<file path="config.mk">
export PLATFORM = ihp-sg13g2
export DESIGN_NAME = elevator_ctrl
export DESIGN_NICKNAME = d
export VERILOG_FILES = /design/src/rtl/elevator_ctrl.sv
export SDC_FILE = /design/constraint.sdc
export NUM_CORES = 1
export LEC_CHECK = 0
export BUFFER_PORTS_ARGS = -buffer_cell sg13g2_buf_2
export CORE_ASPECT_RATIO = 0.75
export CORE_MARGIN = 20
export CORE_UTILIZATION = 53
export CTS_BUF_LIST = sg13g2_buf_8
export CTS_CLUSTER_DIAMETER = 50
export DETAILED_ROUTE_END_ITERATION = 10
export MAX_ROUTING_LAYER = Metal4
export PLACE_DENSITY = 0.77
export SKIP_CTS_REPAIR_TIMING = 1
export SLEW_MARGIN = 20
export SYNTH_ARGS = -nofsm -noshare
export SYNTH_HDL_FRONTEND = slang
export SYNTH_SLANG_ARGS = --single-unit
export TNS_END_PERCENT = 10
</file>
<file path="constraint.sdc">
create_clock -name clk -period 1.3 [get_ports clk]
set_input_delay 0.13 -clock clk [delete_from_list [all_inputs] [get_ports clk]]
set_output_delay 0.13 -clock clk [all_outputs]
set_load 0.005 [all_outputs]
</file>
<file path="src/rtl/elevator_ctrl.sv">
// elevator_ctrl: SCAN car controller that latches floor calls and drives engine/door commands from plant sensors
module elevator_ctrl #(
  parameter int BUTTONS_WIDTH = 8,
  parameter int FLOOR_W = 3,
  parameter int DOOR_HOLD = 20,
  parameter int TIMEOUT = 255
) (
  input  logic                     clk,
  input  logic                     reset,
  input  logic [BUTTONS_WIDTH-1:0] buttons,
  input  logic [1:0]               sensor_door,
  input  logic                     sensor_up,
  input  logic                     sensor_down,
  output logic [1:0]               engine,
  output logic [1:0]               door,
  output logic [FLOOR_W-1:0]       floor,
  output logic [BUTTONS_WIDTH-1:0] requests,
  output logic                     fault
);
  localparam int WD_W = $clog2(TIMEOUT + 1);
  localparam int HOLD_W = $clog2(DOOR_HOLD + 1);
  localparam logic [FLOOR_W-1:0] TOP = FLOOR_W'(BUTTONS_WIDTH - 1);
  typedef enum logic [2:0] {INIT, IDLE, MOVE_UP, MOVE_DOWN, OPEN, HOLD, CLOSE, FAULT} state_t;
  state_t state, last_state;
  logic dir_up, prev_up, prev_down, door_closed;
  logic [WD_W-1:0] wd;
  logic [HOLD_W-1:0] hold;
  logic arr_up, arr_dn, moving, above, below, go_up, bad, timed_out;
  logic [FLOOR_W-1:0] fu, fd;
  logic [BUTTONS_WIDTH-1:0] here, req_nx;
  always_comb begin
    arr_up = sensor_up & ~prev_up;
    arr_dn = sensor_down & ~prev_down;
    moving = state == MOVE_UP || state == MOVE_DOWN;
    fu = floor + 1'b1;
    fd = floor - 1'b1;
    here = BUTTONS_WIDTH'(1) << floor;
    // a press at the current floor while closing re-opens the door instead of queuing a call
    req_nx = requests | (buttons & ~(state == CLOSE ? here : '0));
    above = 1'b0;
    below = 1'b0;
    for (int i = 0; i < BUTTONS_WIDTH; i++) begin
      above = above | (requests[i] && i > int'(floor));
      below = below | (requests[i] && i < int'(floor));
    end
    go_up = dir_up ? above : !below;
    bad = sensor_door == 2'b11 || (sensor_up && sensor_down) || (!moving && (arr_up || arr_dn))
      || (state == MOVE_UP && (arr_dn || (arr_up && floor == TOP)))
      || (state == MOVE_DOWN && (arr_up || (arr_dn && floor == '0)));
    // state == last_state masks a stale count carried in from an unwatched state
    timed_out = state inside {INIT, MOVE_UP, MOVE_DOWN, OPEN, CLOSE} && state == last_state
      && wd == WD_W'(TIMEOUT - 1);
  end
  always_ff @(posedge clk) begin
    if (reset) begin
      state <= INIT;
      last_state <= INIT;
      dir_up <= 1'b1;
      prev_up <= 1'b0;
      prev_down <= 1'b0;
      door_closed <= 1'b0;
      wd <= '0;
      hold <= '0;
      engine <= 2'b00;
      door <= 2'b00;
      floor <= '0;
      requests <= '0;
      fault <= 1'b0;
    end else begin
      prev_up <= sensor_up;
      prev_down <= sensor_down;
      door_closed <= sensor_door == 2'b10;
      last_state <= state;
      requests <= req_nx;
      wd <= (state != last_state || (moving && (arr_up || arr_dn))) ? '0 : wd + 1'b1;
      if (bad || timed_out || state == FAULT) begin
        state <= FAULT;
        engine <= 2'b00;
        door <= 2'b00;
        fault <= 1'b1;
      end else begin
        case (state)
          INIT: begin
            if (door == 2'b10 && sensor_door == 2'b10) begin
              state <= IDLE;
              door <= 2'b00;
            end else door <= 2'b10;
          end
          IDLE: begin
            engine <= 2'b00;
            door <= 2'b00;
            if (requests[floor]) begin
              state <= OPEN;
              door <= 2'b01;
            end else if (door_closed && (above || below)) begin
              dir_up <= go_up;
              state <= go_up ? MOVE_UP : MOVE_DOWN;
              engine <= go_up ? 2'b01 : 2'b10;
            end
          end
          MOVE_UP: begin
            if (arr_up) begin
              floor <= fu;
              if (req_nx[fu] || fu == TOP) begin
                engine <= 2'b00;
                state <= OPEN;
              end
            end
          end
          MOVE_DOWN: begin
            if (arr_dn) begin
              floor <= fd;
              if (req_nx[fd] || fd == '0) begin
                engine <= 2'b00;
                state <= OPEN;
              end
            end
          end
          OPEN: begin
            if (door == 2'b01 && sensor_door == 2'b01) begin
              requests <= req_nx & ~here;
              hold <= HOLD_W'(DOOR_HOLD - 1);
              state <= HOLD;
              door <= 2'b00;
            end else door <= 2'b01;
          end
          HOLD: begin
            if (hold == '0) begin
              state <= CLOSE;
              door <= 2'b10;
            end else hold <= hold - 1'b1;
          end
          CLOSE: begin
            if (buttons[floor]) begin
              state <= OPEN;
              door <= 2'b01;
            end else if (door == 2'b10 && sensor_door == 2'b10) begin
              state <= IDLE;
              door <= 2'b00;
            end else door <= 2'b10;
          end
          default: state <= FAULT;
        endcase
      end
    end
  end
endmodule

</file>
==> flow_summary.toml, run 1 <==
[global_routing]
antenna_found_initial = 0
grt_usage_pct = 12.1
gr-total-overflow = 0
use_metal3_pct = 14.6
metal2_usage_pct = 20.7
grt_start_max_net_pins = 9
grt_pass1_wl_mm = 19.0
grt_pass1_vias = 3123
metal4_usage_pct = 0.0971
globalRoute.busiestLayer = "Metal2"

[clocking]
clock-sinks = 39
cts_max_path_buffers = 2
cts-root-buf = "buf_8"
clk_latency_ps = 170
cts_buffers = 9
htree_num_levels = 3
clk_pin_slew_ps = 30
cts_tree = "built"

[pwr]
finalPower_mw = 3.15
p_per_area_nw_per_um2 = 489
p_leak_nw = 189
vdd.ir_drop.worst_v = 0.00773

[timing]
skew_ps = 1.52
fin_crit_sh_pct = 107
finalWorstPathRequiredPeriod_ps = 1390
setup_violations = 21
max_freq_mhz = 720
worst_slack_ps = -88.3
holdWs_ps = 144
tightest_slew_ps = 342
rsz0062_at_grt = "yes"
drv_fanout = 0
slew_headroom_pct = 86.3
slew_violations = 0
hold_viol_final = 0

[route]
totalWireLength_mm = 11.6
drt_iter0_drc = 149
dr_total_vias = 2988
viasPerCell = 5.84
dr.pass1.iters = 4
wl_per_cell_um = 22.7
drtAntennaViolNets = 0
drc = 0

[layout]
drive_above_1_share_pct = 16.2
antenna_cells = 0
fin_util_pct = 72.6
syn_to_final_growth_pct = 28.6
final_net_count = 527
fillerInstances = 427
stdcell_area_um2 = 6450

[outcome]
status = "finished, violations left"
failed_checks = "setup timing"

[setup_path]
critPathKind = "reg2reg"
crit_fanout = 8
end_kind = "flop"
crit_required_ps = 1330
arrival_ps = 1420
startpoint_type = "flop"

[synthesis]
synthDominantCellAreaShare_pct = 38.1
netlist_area_um2 = 5020
synth_commonest_cells = "nor2_1 (44), dfrbpq_1 (39), a21oi_1 (30), o21ai_1 (28), nand2_1 (27)"
ys_seq_elements = 39
yosysTopAreaCell = "dfrbpq_1"
synth_area_leaders = "dfrbpq_1 (38%), nor2_1 (6.4%), a21oi_1 (5.4%), o21ai_1 (5.1%), nand2_1 (3.9%)"
netlist_instances = 349
avgSynthCellArea_um2 = 14.4
synthDistinctLibCells = 37
synth_warnings = 1
ys_seq_area_share_pct = 38.1
yosys_most_used_dff = "dfrbpq_1"
yosysMostFrequentCell = "nor2_1"

[floorplan]
core_um2 = 8880
taps = 0
die_w_um = 152
num_io_pins = 30
rows = 21
die-area_um2 = 18900
die_h_um = 124
start_util_pct = 56.5

[placement]
gp_congestion = 0.616
dpl_cell_area_um2 = 6130
dp_hpwl_mm = 9.52
pre_cts_ws_ps = -99.5
io_buffers = 29

[min_path]
min_path_type = "in2reg"

[flow_run]
cap_viol_max_count = 0
worst max-delay path: stages, from the launching register on:
cell and delay [ps]:
dfrbpq_2 200, buf_8 90, mux2_1 160, mux4_1 200, a21o_1 160, nand2b_1 130, a21oi_2 130, nor4_1 80
nor3_1 100
power by group:
part | switching [mW] | internal, mW | total [mW]
Combinational | 0.332 | 0.264 | 0.596
Sequential | 0.0449 | 1.69 | 1.74
Clock | 0.308 | 0.509 | 0.817
Total | 0.684 | 2.47 | 3.15
metal layers:
| layer | vias to the layer above | share of wire [%] | routed length, um |
|---|---|---|---|
| Metal2 | 1324 | 49 | 5650 |
| Metal4 | 0 | 4.1 | 477 |
| Metal1 | 1547 | - | - |
| Metal5 | - | 0 | 0 |
| Metal3 | 117 | 47 | 5470 |
registers in the layout, indices dropped and copies added (netlist names), 2 cells and up:
signal,count
requests,8
wd,8
hold,5
floor,3
last_state,3
state,3
door,2
engine,2
cell type report:
class	count	area [um2]	share of cell area (%)
Multi-Input combinational cell	272	2760	42.8
Sequential cell	39	1920	29.7
Timing Repair Buffer	132	1150	17.9
Tie cell	39	283	4.39
Clock buffer	9	212	3.29
Inverter	20	116	1.80
Clock inverter	1	5.44	0.0844
cell usage in the layout, fill, tap and decap left out, types with 14 or more instances in the layout:
master,n
a21oi_1,30
nor2b_1,16
nand2_1,25
nor2_1,41
buf_1,80
buf_2,42
o21ai_1,28
buf_8,14
dfrbpq_1,35
tiehi,39
inv_1,19
final timing paths:
kind | from | end | slack, ps | depth (start not counted)
max | floor[1] | state[0] | -90 | 8
min | sensor_up | prev_up | 140 | 3
max reg2reg | floor[1] | state[0] | -90 | 8
min reg2reg | engine[0] | engine[0] | 310 | 2
per-stage QoR:
stage,setup TNS [ps],instances
floorplan,0,387
detailed placement,-1540,501
finish,-1090,512
CTS,-1930,511
global route,-2750,512
global placement,-388,501
logic make-up (layout without fill, tap and decap cells):
| family | after synthesis | after routing | share of synthesized area, % |
|---|---|---|---|
| compound gates | 78 | 78 | 15.7 |
| xor+xnor | 14 | 14 | 4.05 |
| buf+inv | 37 | 162 | 7.63 |
| flops | 39 | 39 | 38.1 |
| mux | 6 | 6 | 3.36 |
| other cells | 1 | 39 | 0.145 |
| simple gates | 174 | 174 | 31.0 |
(Power assumes the default switching activity.)
==> run 2, diff against run 1 <==
CORE_UTILIZATION = 50   (was 53)
PLACE_DENSITY = 0.7   (was 0.77)
clock period = 1.4 ns   (was 1.3 ns; I/O delays follow)
==> flow_summary.toml, run 2 (same netlist as run 1, synthesis figures left out) <==
[layout]
stdcell_area_um2 = 6170
antenna_cells = 0
layout_commonest_cell = "buf_1"
final_net_count = 494
fin_util_pct = 64.4
final_cell_mix = "buf_1 (53), nor2_1 (42), buf_2 (42), tiehi (39), dfrbpq_1 (33)"
drive_above_1_share_pct = 17.3
syn_to_final_growth_pct = 23.0
reg_top3 = "requests (8), wd (8), hold (5)"

[pwr]
power.switching_fraction_pct = 21.4
pwr-share-seq_pct = 56.2
p_int_mw = 2.27
p_per_area_nw_per_um2 = 468
vdd.ir_drop.worst_v = 0.00719
clkPwrFrac_pct = 26.5
power.switching_mw = 0.619
p_leak_nw = 242
combPwrFrac_pct = 17.3

[clocking]
cts_max_path_buffers = 2
clock-sinks = 39
clk_pin_slew_ps = 30
cts_buffers = 9
cts_tree = "built"
clk_latency_ps = 170
htree_num_levels = 3
cts-root-buf = "buf_8"

[route]
dr_total_vias = 2812
drt_iter0_drc = 120
viasPerCell = 5.87
wl_per_cell_um = 22.2
drtAntennaViolNets = 0
dr.pass1.iters = 4
drc = 0
totalWireLength_mm = 10.6

[floorplan]
start_util_pct = 52.3
num_io_pins = 30
rows = 22
die_h_um = 127
taps = 0
core_um2 = 9580
die_w_um = 156
die-area_um2 = 19700

[setup_path]
crit_fanout = 6
crit_required_ps = 1440
startpoint_type = "flop"
end_kind = "flop"
crit_start = "floor[1]"
rr_startpoint = "floor[1]"
critPathKind = "reg2reg"
arrival_ps = 1460

[placement]
dpl_cell_area_um2 = 5740
dp_hpwl_mm = 8.50
gp_congestion = 0.593
pre_cts_ws_ps = -27.7
io_buffers = 29

[timing]
hold_viol_final = 0
worst_slack_ps = -20.2
drv_fanout = 0
finalWorstPathRequiredPeriod_ps = 1420
slew_headroom_pct = 90.1
rsz0062_at_grt = "yes"
tightest_slew_ps = 249
setup_violations = 1
fin_crit_sh_pct = 101
skew_ps = 2.49
holdWs_ps = 156
max_freq_mhz = 704
slew_violations = 0

[outcome]
failed_checks = "setup timing"
status = "finished, violations left"

[global_routing]
gr-total-overflow = 0
antenna_found_initial = 0
grt_pass1_wl_mm = 16.4
grt_start_max_net_pins = 9
grt_usage_pct = 10.2
grt_pass1_vias = 2850

[flow_run]
cap_viol_max_count = 0

[min_path]
worstHoldStart = "sensor_up"
min_path_type = "in2reg"
==> run 2: cell types whose count changed in the layout (fill, tap and decap cells not counted), moves of 2 or more <==
cell,delta
buf_8,-2
nand2b_2,+2
buf_1,-27
dfrbpq_1,-2
nand2b_1,-2
dfrbpq_2,+2
buf_4,-4
==> run 2: final timing paths <==
path | end | cells after the start | slack, ps
worst max register to register | state[0] | 9 | -20
worst min register to register | fault | 2 | 300
worst max-delay path | state[0] | 9 | -20
worst min-delay path | prev_up | 3 | 160
==> run 2: per-layer routing <==
layer | vias up | track usage [%] | routed length (um)
Metal4 | 0 | 0 | 323
Metal5 | - | - | 0
Metal3 | 71 | 13.2 | 5150
Metal1 | 1475 | - | -
Metal2 | 1266 | 16.3 | 5170
==> run 2: critical path, cell delays in order (launching register included) <==
cell      delay (ps)
dfrbpq_2         220
buf_8            100
mux2_1           160
mux4_1           200
a21o_2           160
nand2b_2         130
a21oi_2          120
buf_1            100
nor4_2            40
nor3_1            70
==> run 2: stage by stage <==
stage	std cells	setup TNS, ps	power (mW)
global route	479	-598	3.00
floorplan	387	0	1.94
detailed placement	459	-77.2	2.08
global placement	459	-166	2.07
CTS	469	-246	2.85
finish	479	-20.2	2.89
==> run 2: final cells by class <==
type	instances	area [um2]
clock buffers	9	212
fillers	515	3410
multi-input cells	272	2770
flip-flops and latches	39	1920
inverters	20	122
clock inverters	1	5.44
tie cells	39	283
repair buffers	99	851
==> run 2: power groups by stage <==
stage          clock (mW)  combinational, mW  sequential [mW]
2_1_floorplan           0              0.329             1.61
3_3_place_gp            0              0.445             1.63
3_5_place_dp            0              0.449             1.63
4_1_cts             0.784              0.451             1.62
5_1_grt             0.829              0.540             1.63
6_report            0.765              0.498             1.62
==> run 3, diff against run 2 <==
BUFFER_PORTS_ARGS = -buffer_cell sg13g2_buf_1   (was -buffer_cell sg13g2_buf_2)
PLACE_DENSITY = 0.73   (was 0.7)
clock period = 1.3 ns   (was 1.4 ns; I/O delays follow)
==> flow_summary.toml, run 3 (same netlist as run 1, synthesis figures left out) <==
[outcome]
status = "finished, violations left"
failed_checks = "setup timing"

[pwr]
p_int_mw = 2.46
p_per_area_nw_per_um2 = 493
vdd.ir_drop.worst_v = 0.00614
p_leak_nw = 232
finalPower_mw = 3.14
clkPwrFrac_pct = 26.5
power.switching_mw = 0.684
combPwrFrac_pct = 18.0
pwr-share-seq_pct = 55.5
power.switching_fraction_pct = 21.8

[placement]
io_buffers = 29
dp_hpwl_mm = 8.96
gp_congestion = 0.573
dpl_cell_area_um2 = 5960

[route]
route.metal3.wl_mm = 5.17
routed.top_layer = "Metal4"
drtAntennaViolNets = 0
viasPerCell = 5.84
dr.pass1.iters = 5
wl_metal4_um = 521
totalWireLength_mm = 11.2
wl_metal2_mm = 5.50
drc = 0
dr_total_vias = 2966
drt_iter0_drc = 196
wl_per_cell_um = 22.0

[timing]
setup_tns_ps = -680
setup_violations = 14
slew_violations = 0
tightest_slew_ps = 262
hold_viol_final = 0
fin_crit_sh_pct = 108
holdWs_ps = 147
worst_slack_ps = -106
rsz0062_at_grt = "yes"
skew_ps = 4.18
slew_headroom_pct = 89.5
max_freq_mhz = 711
finalWorstPathRequiredPeriod_ps = 1410
drv_fanout = 0

[clocking]
clk_pin_slew_ps = 30
cts_buffers = 9
cts-root-buf = "buf_8"
htree_num_levels = 3
clock-sinks = 39
cts_tree = "built"
cts_max_path_buffers = 2
clk_latency_ps = 180

[global_routing]
grt_pass1_wl_mm = 17.8
antenna_found_initial = 0
grt_start_max_net_pins = 9
grt_usage_pct = 11.1
grt_pass1_vias = 3003
gr-total-overflow = 0

[layout]
layout_commonest_cell = "buf_1"
multi_input_area_um2 = 2780
final_net_count = 523
fillerInstances = 500
stdcell_area_um2 = 6380
antenna_cells = 0
final_cell_mix = "buf_1 (110), nor2_1 (40), tiehi (39), dfrbpq_1 (34), a21oi_1 (30)"
reg_top3 = "requests (8), wd (8), hold (5)"
regArea_um2 = 1920
syn_to_final_growth_pct = 27.2
drive_above_1_share_pct = 11.0

[min_path]
min_path_type = "in2reg"

[floorplan]
die-area_um2 = 19700
die_h_um = 127
num_io_pins = 30
core_um2 = 9580
rows = 22
die_w_um = 156
taps = 0
start_util_pct = 52.3

[setup_path]
arrival_ps = 1430
critPathKind = "reg2reg"
crit_required_ps = 1330
end_kind = "flop"
startpoint_type = "flop"
crit_fanout = 6

[flow_run]
cap_viol_max_count = 0
[run 3: cell type report]
cell class | count | area share (%)
Clock buffer | 9 | 3.33
Clock inverter | 1 | 0.0853
Timing Repair Buffer | 128 | 16.5
Multi-Input combinational cell | 272 | 43.6
Sequential cell | 39 | 30.1
Tie cell | 39 | 4.44
Inverter | 20 | 1.91
[run 3: power by group through the flow]
stage	combinational, mW	sequential [mW]	clock (mW)
2_1_floorplan	0.354	1.73	0
3_3_place_gp	0.503	1.75	0
6_report	0.567	1.74	0.832
4_1_cts	0.517	1.74	0.855
3_5_place_dp	0.515	1.75	0
5_1_grt	0.624	1.75	0.904
[run 3: final timing paths]
check / slack [ps] / cells past startpoint / startpoint / end
max: -110 / 9 / floor[1] / state[2]
min reg2reg: 300 / 2 / fault / fault
min: 150 / 3 / sensor_up / prev_up
max reg2reg: -110 / 9 / floor[1] / state[2]
[run 3: critical path, stage by stage (launching register included)]
cell	delay, ps
dfrbpq_2	200
buf_8	90
buf_4	80
a221oi_1	200
nor2_2	90
nor2_2	50
nand4_1	190
a21oi_2	150
nor2_2	60
a221oi_1	150
[run 3: per-layer routing]
layer / up-vias / GRT usage [%]
Metal5: - / -
Metal4: 0 / 0
Metal3: 87 / 13.2
Metal2: 1342 / 19.5
Metal1: 1537 / -
[run 3: metrics by stage]
step,cells,setup WS [ps],utilization (%)
2_1_floorplan,387,12.3,-
3_3_place_gp,493,-116,62.3
3_5_place_dp,493,-159,62.3
4_1_cts,503,-173,64.5
5_1_grt,508,-148,66.6
6_report,508,-106,66.6
